**src/rtl/control_unit.sv**
```systemverilog
// control_unit -- hardwired control sequencer for a small load/store CPU.
//
// Runs a fetch (T0-T2) followed by an opcode-specific execute sequence
// (T3-T7). Every control strobe is decoded combinationally from the
// state register and irOut.
//
// Ports:
//   Clock, clear          rising-edge clock, asynchronous active-low reset
//   irOut[31:0]           IR contents: opcode[31:27] ra[26:23] rb[22:19]
//                         rc[18:15] C[18:0]
//   branchCompare         CON flag from the datapath, gates PCin in br T6
//   Stop                  halt request, sampled on the edge leaving T2
//   Rin/Rout[15:0]        one-hot register-file strobes
//   BAOut .. Cout         single-bit datapath strobes
//   C_sext[31:0]          C sign-extended from bit 18
//   op[4:0]               ALU operation (0 when the ALU is idle)
//   Run                   high while an instruction is executing
//
// Optional feature: define CU_MEM_WAIT_EN to add a mem_ready input.
// T1, ld-T6 and st-T7 then hold with Read/Write asserted until
// mem_ready=1 is sampled.
module control_unit (
   input  logic        Clock,
   input  logic        clear,
   input  logic [31:0] irOut,
   input  logic        branchCompare,
   input  logic        Stop,
`ifdef CU_MEM_WAIT_EN
   input  logic        mem_ready,
`endif
   output logic [15:0] Rin,
   output logic [15:0] Rout,
   output logic        BAOut,
   output logic        PCout, PCin, InPC, MARin, MDRin, MDRout, Read, Write,
   output logic        Yin, Zin, Zlowout, IRin, CONin, InPortout, OutPortin,
   output logic        Cout,
   output logic [31:0] C_sext,
   output logic [4:0]  op,
   output logic        Run
);

   localparam logic [4:0] OP_LD   = 5'b00000, OP_LDI  = 5'b00001,
                          OP_ST   = 5'b00010, OP_ADD  = 5'b00011,
                          OP_SUB  = 5'b00100, OP_AND  = 5'b00101,
                          OP_OR   = 5'b00110, OP_BR   = 5'b10010,
                          OP_IN   = 5'b10110, OP_OUT  = 5'b10111,
                          OP_HALT = 5'b11001;

   typedef enum logic [3:0] {
      S_RESET, S_T0, S_T1, S_T2, S_T3, S_T4, S_T5, S_T6, S_T7, S_HALT
   } state_t;

   state_t r_state, w_next;

   logic [4:0]  w_opc;
   logic        w_alu, w_ldi, w_ld, w_st, w_br, w_in, w_out, w_halt;
   logic        w_mem_ready;
   logic [15:0] w_ra_oh, w_rb_oh, w_rc_oh;

`ifdef CU_MEM_WAIT_EN
   assign w_mem_ready = mem_ready;
`else
   assign w_mem_ready = 1'b1;
`endif

   assign w_opc  = irOut[31:27];
   assign w_alu  = (w_opc == OP_ADD) || (w_opc == OP_SUB) ||
                   (w_opc == OP_AND) || (w_opc == OP_OR);
   assign w_ldi  = (w_opc == OP_LDI);
   assign w_ld   = (w_opc == OP_LD);
   assign w_st   = (w_opc == OP_ST);
   assign w_br   = (w_opc == OP_BR);
   assign w_in   = (w_opc == OP_IN);
   assign w_out  = (w_opc == OP_OUT);
   assign w_halt = (w_opc == OP_HALT);
   // nop and every unlisted opcode fall through all the flags above

   assign w_ra_oh = 16'h0001 << irOut[26:23];
   assign w_rb_oh = 16'h0001 << irOut[22:19];
   assign w_rc_oh = 16'h0001 << irOut[18:15];

   assign C_sext = {{13{irOut[18]}}, irOut[18:0]};

   always_ff @(posedge Clock or negedge clear) begin
      if (!clear) r_state <= S_RESET;
      else        r_state <= w_next;
   end

   always_comb begin
      w_next = r_state;
      case (r_state)
         S_RESET: w_next = S_T0;
         S_T0:    w_next = S_T1;
         S_T1:    w_next = w_mem_ready ? S_T2 : S_T1;
         S_T2: begin
            // Stop wins over the decoded opcode: the fetched word is dropped
            if (Stop || w_halt)                   w_next = S_HALT;
            else if (w_alu || w_ldi || w_ld || w_st ||
                     w_br || w_in || w_out)       w_next = S_T3;
            else                                  w_next = S_T0;
         end
         S_T3:    w_next = (w_in || w_out) ? S_T0 : S_T4;
         S_T4:    w_next = S_T5;
         S_T5:    w_next = (w_ld || w_st || w_br) ? S_T6 : S_T0;
         S_T6: begin
            if (w_br)                      w_next = S_T0;
            else if (w_ld && !w_mem_ready) w_next = S_T6;
            else                           w_next = S_T7;
         end
         S_T7:    w_next = (w_st && !w_mem_ready) ? S_T7 : S_T0;
         S_HALT:  w_next = S_HALT;
         default: w_next = S_RESET;
      endcase
   end

   always_comb begin
      Rin = '0; Rout = '0; BAOut = 1'b0;
      PCout = 1'b0; PCin = 1'b0; InPC = 1'b0; MARin = 1'b0;
      MDRin = 1'b0; MDRout = 1'b0; Read = 1'b0; Write = 1'b0;
      Yin = 1'b0; Zin = 1'b0; Zlowout = 1'b0; IRin = 1'b0;
      CONin = 1'b0; InPortout = 1'b0; OutPortin = 1'b0; Cout = 1'b0;
      op = 5'b00000; Run = 1'b0;
      case (r_state)
         S_T0: begin
            Run = 1'b1; PCout = 1'b1; MARin = 1'b1; InPC = 1'b1;
            Zin = 1'b1; op = OP_ADD;
         end
         S_T1: begin
            Run = 1'b1; Zlowout = 1'b1; PCin = 1'b1; Read = 1'b1; MDRin = 1'b1;
         end
         S_T2: begin
            Run = 1'b1; MDRout = 1'b1; IRin = 1'b1;
         end
         S_T3: begin
            Run = 1'b1;
            if (w_alu) begin
               Rout = w_rb_oh; Yin = 1'b1;
            end else if (w_ldi || w_ld || w_st) begin
               // R0 reads as zero here, giving absolute addressing for rb=0
               Rout = w_rb_oh; BAOut = 1'b1; Yin = 1'b1;
            end else if (w_br) begin
               Rout = w_ra_oh; CONin = 1'b1;
            end else if (w_in) begin
               InPortout = 1'b1; Rin = w_ra_oh;
            end else if (w_out) begin
               Rout = w_ra_oh; OutPortin = 1'b1;
            end
         end
         S_T4: begin
            Run = 1'b1;
            if (w_alu) begin
               Rout = w_rc_oh; Zin = 1'b1; op = w_opc;
            end else if (w_ldi || w_ld || w_st) begin
               Cout = 1'b1; Zin = 1'b1; op = OP_ADD;
            end else if (w_br) begin
               PCout = 1'b1; Yin = 1'b1;
            end
         end
         S_T5: begin
            Run = 1'b1;
            if (w_alu || w_ldi) begin
               Zlowout = 1'b1; Rin = w_ra_oh;
            end else if (w_ld || w_st) begin
               Zlowout = 1'b1; MARin = 1'b1;
            end else if (w_br) begin
               Cout = 1'b1; Zin = 1'b1; op = OP_ADD;
            end
         end
         S_T6: begin
            Run = 1'b1;
            if (w_ld) begin
               Read = 1'b1; MDRin = 1'b1;
            end else if (w_st) begin
               Rout = w_ra_oh; MDRin = 1'b1;
            end else if (w_br) begin
               Zlowout = 1'b1; PCin = branchCompare;
            end
         end
         S_T7: begin
            Run = 1'b1;
            if (w_ld) begin
               MDRout = 1'b1; Rin = w_ra_oh;
            end else if (w_st) begin
               Write = 1'b1;
            end
         end
         default: ;
      endcase
   end

endmodule

```
**config.mk**
```make
export PLATFORM = asap7
export DESIGN_NAME = control_unit
export DESIGN_NICKNAME = d
export VERILOG_FILES = /design/src/rtl/control_unit.sv
export SDC_FILE = /design/constraint.sdc
export NUM_CORES = 1
export LEC_CHECK = 0
export BUFFER_PORTS_ARGS = -buffer_cell BUFx2_ASAP7_75t_R
export CORE_MARGIN = 2.5
export CORE_UTILIZATION = 45
export CORNER = WC
export DETAILED_ROUTE_END_ITERATION = 10
export PLACE_DENSITY_LB_ADDON = 0.05
export REMOVE_ABC_BUFFERS = 1
export SYNTH_ARGS = -nofsm -noshare
export SYNTH_HDL_FRONTEND = slang
export SYNTH_SLANG_ARGS = --single-unit
```
**constraint.sdc**
```tcl
# times in ps, capacitances in fF
create_clock -name Clock -period 630 [get_ports Clock]
set_clock_uncertainty 10 [all_clocks]
set_input_delay 94.5 -clock Clock [delete_from_list [all_inputs] [get_ports Clock]]
set_output_delay 94.5 -clock Clock [all_outputs]
set_load 1 [all_outputs]
```
-- Word level (Yosys, flattened, before mapping)
Cells that the tools add are included.
- eq/ne operators: 19
- shift-type cells: 3
- mux-type cells: 75
- reductions and logical operators: 19
- operators by type and width (kind ; number):
    $mux 16 ; 14
    $pmux 16 s3 ; 2
    $shl 1x4->16 const A ; 3
    $mux 1 ; 37
    $pmux 4 s9 ; 1
    $eq 5x5->1 const B ; 4
    $eq 4x3->1 const B ; 4
    $pmux 1 s2 ; 8
    $eq 5x3->1 const B ; 3
    $logic_or 1x1->1 ; 15
    $pmux 5 s3 ; 1
    $eq 5x2->1 const B ; 2
    $mux 3 ; 3
    $eq 4x2->1 const B ; 2
    $eq 4x4->1 const B ; 2
    $mux 2 ; 4
    $mux 4 ; 2
    $reduce_or 8->1 ; 1
    $pmux 1 s3 ; 2
    $eq 5x1->1 const B ; 1
    $logic_not 5->1 ; 1
    $mux 5 ; 1
    $eq 4x1->1 const B ; 1
    $logic_not 4->1 ; 1
    $reduce_or 2->1 ; 1
- flip-flop bits (word level): 4
- input port bits: 36
- output and inout port bits: 87
- logic and storage cells: 117

-- Logic depth before layout (Yosys ltp)
Gate-level depths: netlist of the first run.
- depth in word-level cells: 13
- mapped depth: 7
- mapped depth without buffers: 5

-- Least setup slack after synthesis of the first run
Ideal clock, no wire load.
- path type: input port to output port
- start: in irOut[30]
- end: out Rin[10]
- arrival: 396.7 ps
- data required time: 525.5 ps
- setup slack: 128.8 ps
- stages on the path: 7
- path buffers: 2
- cell sequence: BUFx3 > OR4x1 > OR5x1 > INVx1 > OR3x2 > BUFx6f > AND2x4
- word-level cells in the longest chain between the ends: 7
- elaborated cells between the ends (all ways): 22
- classes of those cells: 8 x eq/ne; 7 x mux; 7 x reduce/logical
- ends and longest elaborated chain (item ; RTL line ; RTL):
    start, declared ; 25 ; input logic [31:0] irOut,
    parallel branches: the longest is 6 deep, another holds $mux 16 ; n/a ;
    $pmux 16 s3 (*) ; 123 ; case (r_state)
    end, declared ; 31 ; output logic [15:0] Rin,
Every way passes the cells marked *.

-- Worst setup path in the final report of the first run
- start: reg r_state[0]
- end: out Rout[8]
- word-level cells in the longest chain between the ends: 2
- elaborated cells between the ends (all ways): 4
- classes of those cells: 3 x eq/ne; 1 x mux
- ends and longest elaborated chain (item ; RTL line ; RTL):
    start, declared ; 53 ; state_t r_state, w_next;
    start signal, assigned ; 86 ; else r_state <= w_next;
    $eq 4x3->1 ; 123 ;
    $pmux 16 s3 (*) ; 123 ;
    end, declared ; 32 ; output logic [15:0] Rout,
Every way passes the cells marked *; elsewhere a longest branch is shown, timed or not.

==> impl_metrics.json, run 1 <==
{
  "ys_seq_elements": 4,
  "hold_path.class": "input pin to async pin",
  "dp_slack_ps": 32.6,
  "sequentialPowerShare_pct": 15.0,
  "grt_max_degree": 18,
  "first_iter_violations": 141,
  "end_kind": "output pin",
  "leakagePower_nw": 432,
  "worstMarginPinSlew_ps": 120,
  "grt_busiest_layer": "M2",
  "root_buffer": "BUFx2",
  "place.gp.congestion": 0.544,
  "grt.m3_usage_pct": 10.5,
  "cp-start-kind": "register",
  "ioPinCount": 123,
  "synth_area_leaders": "BUFx2 (15%), AND3x1 (11%), AND2x2 (7.3%), AO21x1 (7.3%), AO32x1 (6.9%)",
  "setup_slack_ps": 13.8,
  "n_antenna_cell": 0,
  "fin_cells": 355,
  "grt_use_m4_pct": 4.63,
  "dp_cells": 347,
  "clk_path_buf_depth": 2,
  "largest-register": "r_state",
  "routedWlPerCell_um": 2.33,
  "tns_ps": 0,
  "drc": 0,
  "combPwrFrac_pct": 78.8,
  "final_util_pct": 57.8,
  "crit_chain": "INVx1, AND2x2, AO32x1, AO33x2, AO21x1, BUFx2",
  "fmax_mhz": 1620,
  "drive_gt1_share_pct": 51.2,
  "first_pass_iters": 4,
  "cts.sink_count": 4,
  "yosysSeqAreaShare_pct": 6.37,
  "area_growth_pct": 22.4,
  "num_rows": 26,
  "synthCells": 246,
  "critical_path.top_delay_family": "compound AO/OA/AOI/OAI gates",
  "cts_max_level": 1,
  "p_sw_share_pct": 46.1,
  "max_slew_margin_pct": 62.5,
  "yosys.area.top_type_share_pct": 14.7,
  "crit_slowest_cell": "DFFASRHQNx1",
  "yosysWarningCount": 1,
  "critical_path_required_ps": 526,
  "critPathBufInv": 2,
  "cts_buffers": 3,
  "synth_common_cells": "BUFx2 (48), AND3x1 (31), AND2x2 (20), AO21x1 (20), INVx1 (20)",
  "status": "completed",
  "min_period_ps": 616,
  "drv_cap": 0,
  "nNetsFinal": 341,
  "cp_max_fo": 11,
  "postSynthAreaPerCell_um2": 0.0968,
  "start_util_pct": 47.2,
  "hold_viol": 0,
  "die_h_um": 12.3,
  "synth.largest_area_cell": "BUFx2",
  "setup_violations": 0,
  "largest_reg_flops": 4,
  "drtAntennaViolNets": 0,
  "power.internal_mw": 0.0517,
  "max_stage_delay_ps": 127,
  "async_reset_ff_share_pct": 100,
  "vias": 2519,
  "clk_latency_ps": 50,
  "die_x_um": 12.3,
  "yosysMostFrequentCell": "BUFx2",
  "cts_tree": "built",
  "slew_viol_final": 0,
  "dieArea_um2": 151,
  "grt_usage_pct": 6.17,
  "use_m2_pct": 13.0,
  "largestRegisters": "r_state x4",
  "overflow": 0,
  "power_frac_clock_pct": 6.2,
  "drt-total-wl_um": 826,
  "synth_cell_type_count": 31,
  "hpwl_um": 697,
  "ir_drop_mv": 0.843,
  "fin_crit_sh_pct": 97.8,
  "core_area_um2": 50.4,
  "vias_per_cell": 7.10,
  "rsz0062_at_grt": "no",
  "grt_pass1_wl_um": 1200,
  "cp_data_arrival_time_ps": 512,
  "powerDensity_nw_per_um2": 3320,
  "switchingPower_mw": 0.0446,
  "crit_type": "register to output pin",
  "grt_pass1_vias": 2190,
  "yosys_most_used_dff": "DFFASRHQNx1",
  "numPortBuffers": 90,
  "syn-cell-area_um2": 23.8,
  "clk_pin_slew_ps": 14
}
path summary, 6_finish.rpt:
kind | startpoint | slack, ps | endpoint | depth (start not counted)
hold reg to reg | r_state[1] | 135 | r_state[1] | 1
setup reg to reg | r_state[0] | 190 | r_state[2] | 5
max in group asynchronous | clear | 569 | r_state[1] | 1
min in group Clock | Stop | 104 | r_state[0] | 4
setup / recovery | r_state[0] | 14 | Rout[8] | 6
hold / removal | clear | 27 | r_state[3] | 1
per-layer routing:
layer	routed length, um	vias up
M1	-	960
M2	284	1271
M4	146	69
M5	60	14
M7	0	-
M3	326	205
M6	9	0
stage by stage:
stage	hold WS [ps]	total power, mW	instance area [um^2]
finish	27.1	0.0967	29.1
global route	25.7	0.101	29.1
CTS	27.2	0.0969	28.8
detailed placement	80.7	0.0908	28.5
global placement	80.4	0.0911	28.5
floorplan	56.3	0.0601	19.8
worst register-to-register path, delay by kind of cell (launching register included):
family / cells / stage delay (ps)
DFF: 1 / 131
AOI/OAI and AO/OA: 2 / 63
and+or+nand+nor: 1 / 93
buffers and inverters: 2 / 111
power groups by stage:
stage                     Combinational [mW]  Clock [mW]  Sequential, mW
after detailed placement              0.0764           0          0.0145
after floorplan                       0.0443           0          0.0158
after global routing                  0.0800     0.00627          0.0148
final                                 0.0762     0.00597          0.0145
after CTS                             0.0765     0.00598          0.0144
after global placement                0.0766           0          0.0145
kinds of logic after synthesis:
family | synth area share, %
AO/OA/AOI/OAI | 21.7
XOR/XNOR | 2.02
buffers and inverters | 21.2
flip-flops | 6.37
other | 0.367
AND/OR/NAND/NOR | 48.3
layout by cell type, fill, tap and decap left out, drive strengths merged, types with 3 or more instances in the layout:
cell	n
AO32	14
AOI21	3
AND4	13
NAND2	5
AND5	7
OR3	8
OR4	4
AND3	31
NOR2	11
AO21	20
OA21	5
XNOR2	3
DFFASRHQN	4
TIEHI	4
AND2	30
INV	20
BUF	107
layout make-up:
class                      instances  area (um^2)
timing repair buffer             104         7.58
fill                             339         21.3
clock buffer                       3        0.219
multi-input combinational        166         17.2
tie                                6        0.262
tap                               52         1.52
sequential                         4         1.52
inverter                          20        0.875
timing repair:
action                     in CTS  in global routing
cloned                          0                  0
setup buffers                   0                  5
resized for setup               1                  0
hold buffers                    0                  0
pin swaps                       1                  1
setup endpoints to repair       5                  5
No activity file was read; power rests on OpenSTA's default activity.
==> run 2: changes to the inputs <==
--- a/config.mk
+++ b/config.mk
@@ -6,9 +6,9 @@
 export NUM_CORES = 1
 export LEC_CHECK = 0
 export BUFFER_PORTS_ARGS = -buffer_cell BUFx2_ASAP7_75t_R
-export CORE_MARGIN = 2.5
 export CORE_UTILIZATION = 45
 export CORNER = WC
+export CTS_BUF_LIST = BUFx8_ASAP7_75t_R
 export DETAILED_ROUTE_END_ITERATION = 10
 export PLACE_DENSITY_LB_ADDON = 0.05
 export REMOVE_ABC_BUFFERS = 1
==> run 2 against run 1 <==
  * Fmax is 0.79% higher
  * Sequential cell count is the same
  * Global-route usage rose by 2.9 points
  * Die area fell by 43%
  * First-iteration DRC count fell by 51%
  * Non-clock buffer count is 3 lower
  * Sequential power down 14%
  * Critical endpoint is now Rin[0]
  * Largest cell class unchanged
  * Largest power group unchanged
==> impl_metrics.json, run 2 (same netlist as run 1, synthesis figures left out) <==
{
  "largest-register": "r_state",
  "grt_usage_pct": 9.12,
  "grt_pass1_wl_um": 1050,
  "regArea_um2": 1.52,
  "tns_ps": 0,
  "vias": 2511,
  "cts_tree": "built",
  "startpoint": "r_state[2]",
  "setup_violations": 0,
  "powerDensity_nw_per_um2": 3630,
  "min_period_ps": 611,
  "layout_commonest_cell": "BUFx2",
  "ioPinCount": 123,
  "cp_data_arrival_time_ps": 507,
  "cts_buffers": 3,
  "cts.sink_count": 4,
  "start_util_pct": 46.9,
  "fin_cells": 352,
  "first_pass_iters": 4,
  "nNetsFinal": 338,
  "critical_path_required_ps": 526,
  "fill_cells": 323,
  "hpwl_um": 569,
  "grt.m3_usage_pct": 14.6,
  "grt_use_m4_pct": 4.53,
  "drtAntennaViolNets": 0,
  "ff2ff_path_depth": 5,
  "grt_pass1_vias": 2221,
  "drv_cap": 0,
  "drt-total-wl_um": 692,
  "clk_pin_slew_ps": 13,
  "r2r_start": "r_state[0]",
  "clk_path_buf_depth": 2,
  "cts_max_level": 1,
  "num_rows": 26,
  "drc": 0,
  "core_area_um2": 50.8,
  "vias_per_cell": 7.13,
  "worstMarginPinSlew_ps": 128,
  "dr_wl_m4_um": 109,
  "rsz0062_at_grt": "no",
  "cp_max_fo": 12,
  "routedWlPerCell_um": 1.97,
  "dieArea_um2": 86.0,
  "layout_common_cells": "BUFx2 (98), AND3x1 (31), INVx1 (20), AND2x2 (20), AO21x1 (20)",
  "ir_drop_mv": 0.968,
  "hold_buffers": 0,
  "die_h_um": 9.27,
  "fmax_mhz": 1640,
  "max_slew_margin_pct": 60.1,
  "largest_reg_flops": 4,
  "use_m2_pct": 22.0,
  "end_kind": "output pin",
  "status": "completed",
  "n_antenna_cell": 0,
  "hold_path.class": "input pin to async pin",
  "die_x_um": 9.27,
  "grt_max_degree": 18,
  "wl_m2_um": 257,
  "slew_viol_final": 0,
  "largestRegisters": "r_state x4",
  "dp_cells": 348,
  "root_buffer": "BUFx8",
  "grt_busiest_layer": "M2",
  "hold_viol": 0,
  "drive_gt1_share_pct": 50.3,
  "clk_latency_ps": 57,
  "overflow": 0,
  "wl_m3_um": 277,
  "area_growth_pct": 23.0,
  "crit_type": "register to output pin",
  "cp-start-kind": "register",
  "leakagePower_nw": 432,
  "fin_crit_sh_pct": 97.0,
  "first_iter_violations": 69,
  "multi_input_area_um2": 17.2,
  "place.gp.congestion": 0.542,
  "numPortBuffers": 90
}
==> run 2: worst max-delay path, stage by stage (launching register included) <==
cell and delay [ps]:
DFFASRHQNx1 93, BUFx3 51, NOR2x1 29, AND3x1 60, AND4x1 51, OR3x2 54
BUFx4f 50, AND2x2 32, BUFx2 26
==> run 2: power breakdown <==
part / switching [mW] / internal [mW] / total, mW
Combinational: 0.0387 / 0.0395 / 0.0787
Clock: 0.00278 / 0.0125 / 0.0153
Sequential: 0.00292 / 0.00947 / 0.0124
Total: 0.0444 / 0.0616 / 0.106
==> run 2: worst paths after layout <==
| check | end | slack (ps) |
|---|---|---|
| worst max-delay path | Rin[0] | 19 |
| worst min-delay path | r_state[3] | 19 |
| worst max register to register | r_state[2] | 232 |
| worst min register to register | r_state[1] | 132 |
| max in group asynchronous | r_state[0] | 579 |
| min in group Clock | r_state[0] | 100 |
==> run 2: final cells by class <==
cell class / instances / share of cell area (%)
clock buffer: 3 / 1.79
tap: 52 / 5.18
timing repair buffer: 101 / 25.4
inverter: 20 / 2.99
multi-input combinational: 166 / 58.6
sequential: 4 / 5.18
tie: 6 / 0.896
==> run 2: layer usage <==
layer,vias up,share of wire [%]
M6,4,1.4
M2,1238,37
M7,-,0
M4,56,16
M5,16,5.3
M1,954,-
M3,243,40
==> run 2: repair_timing <==
action                                  CTS  global route
gates resized for setup                   0             2
setup buffers                             0             1
endpoints found under the setup margin    0             7
==> run 2: metrics by stage <==
step	setup WS [ps]	hold WS, ps	instance area, um^2	utilization, %	power [mW]
6_report	18.7	19.4	29.3	57.7	0.106
5_1_grt	2.67	20.5	29.3	57.7	0.110
4_1_cts	2.11	19.8	29.2	57.4	0.105
3_5_place_dp	37.8	80.3	28.6	56.4	0.0898
3_3_place_gp	45.0	80.4	28.6	56.4	0.0901
2_1_floorplan	63.1	56.3	19.8	-	0.0601
==> run 3: changes to the inputs <==
--- a/config.mk
+++ b/config.mk
@@ -8,7 +8,7 @@
 export BUFFER_PORTS_ARGS = -buffer_cell BUFx2_ASAP7_75t_R
 export CORE_UTILIZATION = 45
 export CORNER = WC
-export CTS_BUF_LIST = BUFx8_ASAP7_75t_R
+export CTS_BUF_LIST = BUFx2_ASAP7_75t_R
 export DETAILED_ROUTE_END_ITERATION = 10
 export PLACE_DENSITY_LB_ADDON = 0.05
 export REMOVE_ABC_BUFFERS = 1
==> run 3 against run 2 <==
  * Via count fell by 0.44%
  * Sequential share of layout area rose by 0.060 points
  * Sequential cell count did not move
  * Routed wire length rose by 0.43%
  * Utilization fell by 0.66 points
  * Fmax rose by 0.19%
  * Register-to-register slack barely moved
  * Die area did not move
  * Critical path depth did not move
  * Critical path type unchanged
  * Critical endpoint unchanged
==> impl_metrics.json, run 3 (same netlist as run 1, synthesis figures left out) <==
{
  "place.gp.congestion": 0.542,
  "grt_pass1_vias": 2228,
  "n_antenna_cell": 0,
  "hold_buffers": 0,
  "cp-start-kind": "register",
  "fin_cells": 352,
  "final_util_pct": 57.0,
  "grt_pass1_wl_um": 1060,
  "area_growth_pct": 21.6,
  "routedWlPerCell_um": 1.97,
  "dp_slack_ps": 37.8,
  "largest-register": "r_state",
  "finalPower_mw": 0.0970,
  "first_iter_violations": 61,
  "core_area_um2": 50.8,
  "critical_path_required_ps": 526,
  "hold_path.class": "input pin to async pin",
  "crit_type": "register to output pin",
  "layout_commonest_cell": "BUFx2",
  "setup_violations": 0,
  "cp_data_arrival_time_ps": 506,
  "overflow": 0,
  "drc": 0,
  "largestRegisters": "r_state x4",
  "drtAntennaViolNets": 0,
  "grt_use_m4_pct": 4.53,
  "nNetsFinal": 338,
  "powerDensity_nw_per_um2": 3350,
  "die_x_um": 9.27,
  "cts.sink_count": 4,
  "fin_crit_sh_pct": 96.8,
  "cts_tree": "built",
  "root_buffer": "BUFx2",
  "grt.m3_usage_pct": 14.8,
  "cp_max_fo": 12,
  "min_period_ps": 610,
  "worstMarginPinSlew_ps": 126,
  "setup_slack_ps": 19.9,
  "drv_cap": 0,
  "grt_max_degree": 18,
  "ir_drop_mv": 0.950,
  "num_rows": 26,
  "slew_viol_final": 0,
  "hpwl_um": 569,
  "end_kind": "output pin",
  "final_cell_area_um2": 29.0,
  "drive_gt1_share_pct": 50.3,
  "drt-total-wl_um": 695,
  "use_m2_pct": 22.0,
  "ioPinCount": 123,
  "largest_reg_flops": 4,
  "dp_cells": 348,
  "vias": 2500,
  "rsz0062_at_grt": "no",
  "cts_max_level": 1,
  "whs_ps": 25.4,
  "max_slew_margin_pct": 60.7,
  "numPortBuffers": 90,
  "cts_buffers": 3,
  "dieArea_um2": 86.0,
  "grt_usage_pct": 9.18,
  "clk_pin_slew_ps": 16,
  "dpl-instance-area_um2": 28.6,
  "layout_common_cells": "BUFx2 (101), AND3x1 (31), INVx1 (20), AND2x2 (20), AO21x1 (20)",
  "leakagePower_nw": 424,
  "tns_ps": 0,
  "fmax_mhz": 1640,
  "start_util_pct": 46.9,
  "fill_cells": 334,
  "vias_per_cell": 7.10,
  "clk_path_buf_depth": 2,
  "status": "completed",
  "first_pass_iters": 4,
  "hold_viol": 0,
  "grt_busiest_layer": "M2",
  "clk_latency_ps": 50,
  "die_h_um": 9.27
}
run 3: area by class of cell:
type                       count  area (um^2)  area share (%)
sequential                     4         1.52            5.24
inverter                      20        0.875            3.02
tap                           52         1.52            5.24
timing repair buffer         101         7.41            25.6
clock buffer                   3        0.219           0.755
tie                            6        0.262           0.906
multi-input combinational    166         17.2            59.3
run 3: final timing paths:
check | start | to | slack, ps | cells past startpoint
worst min-delay path | clear | r_state[1] | 25 | 1
max in group asynchronous | clear | r_state[2] | 570 | 1
worst max register to register | r_state[0] | r_state[2] | 233 | 5
worst max-delay path | r_state[2] | Rin[0] | 20 | 8
worst min register to register | r_state[1] | r_state[1] | 131 | 1
min in group Clock | Stop | r_state[0] | 107 | 4
run 3: what timing repair did:
action | CTS | global route
setup buffers | 0 | 1
resized for setup | 0 | 1
endpoints found under the setup margin | 0 | 7
run 3: routing by layer:
layer	wire length (um)	vias up	share of wire (%)
M1	-	954	-
M2	259	1246	37
M3	278	220	40
M4	107	60	15
M5	39	16	5.6
M6	10	4	1.4
M7	0	-	0
run 3: worst max-delay path: stages (launching register included):
cell and delay, ps:
DFFASRHQNx1 94, BUFx3 51, NOR2x1 29, AND3x1 60, AND4x1 51, OR3x2 52, BUFx3 54, AND2x2 34
BUFx2 27
run 3: where the power goes:
group          leakage (nW)  switching, mW  total, mW  internal (mW)
Sequential             8.84        0.00293     0.0124        0.00946
Clock                  2.83        0.00242    0.00615        0.00373
Combinational           413         0.0385     0.0785         0.0395
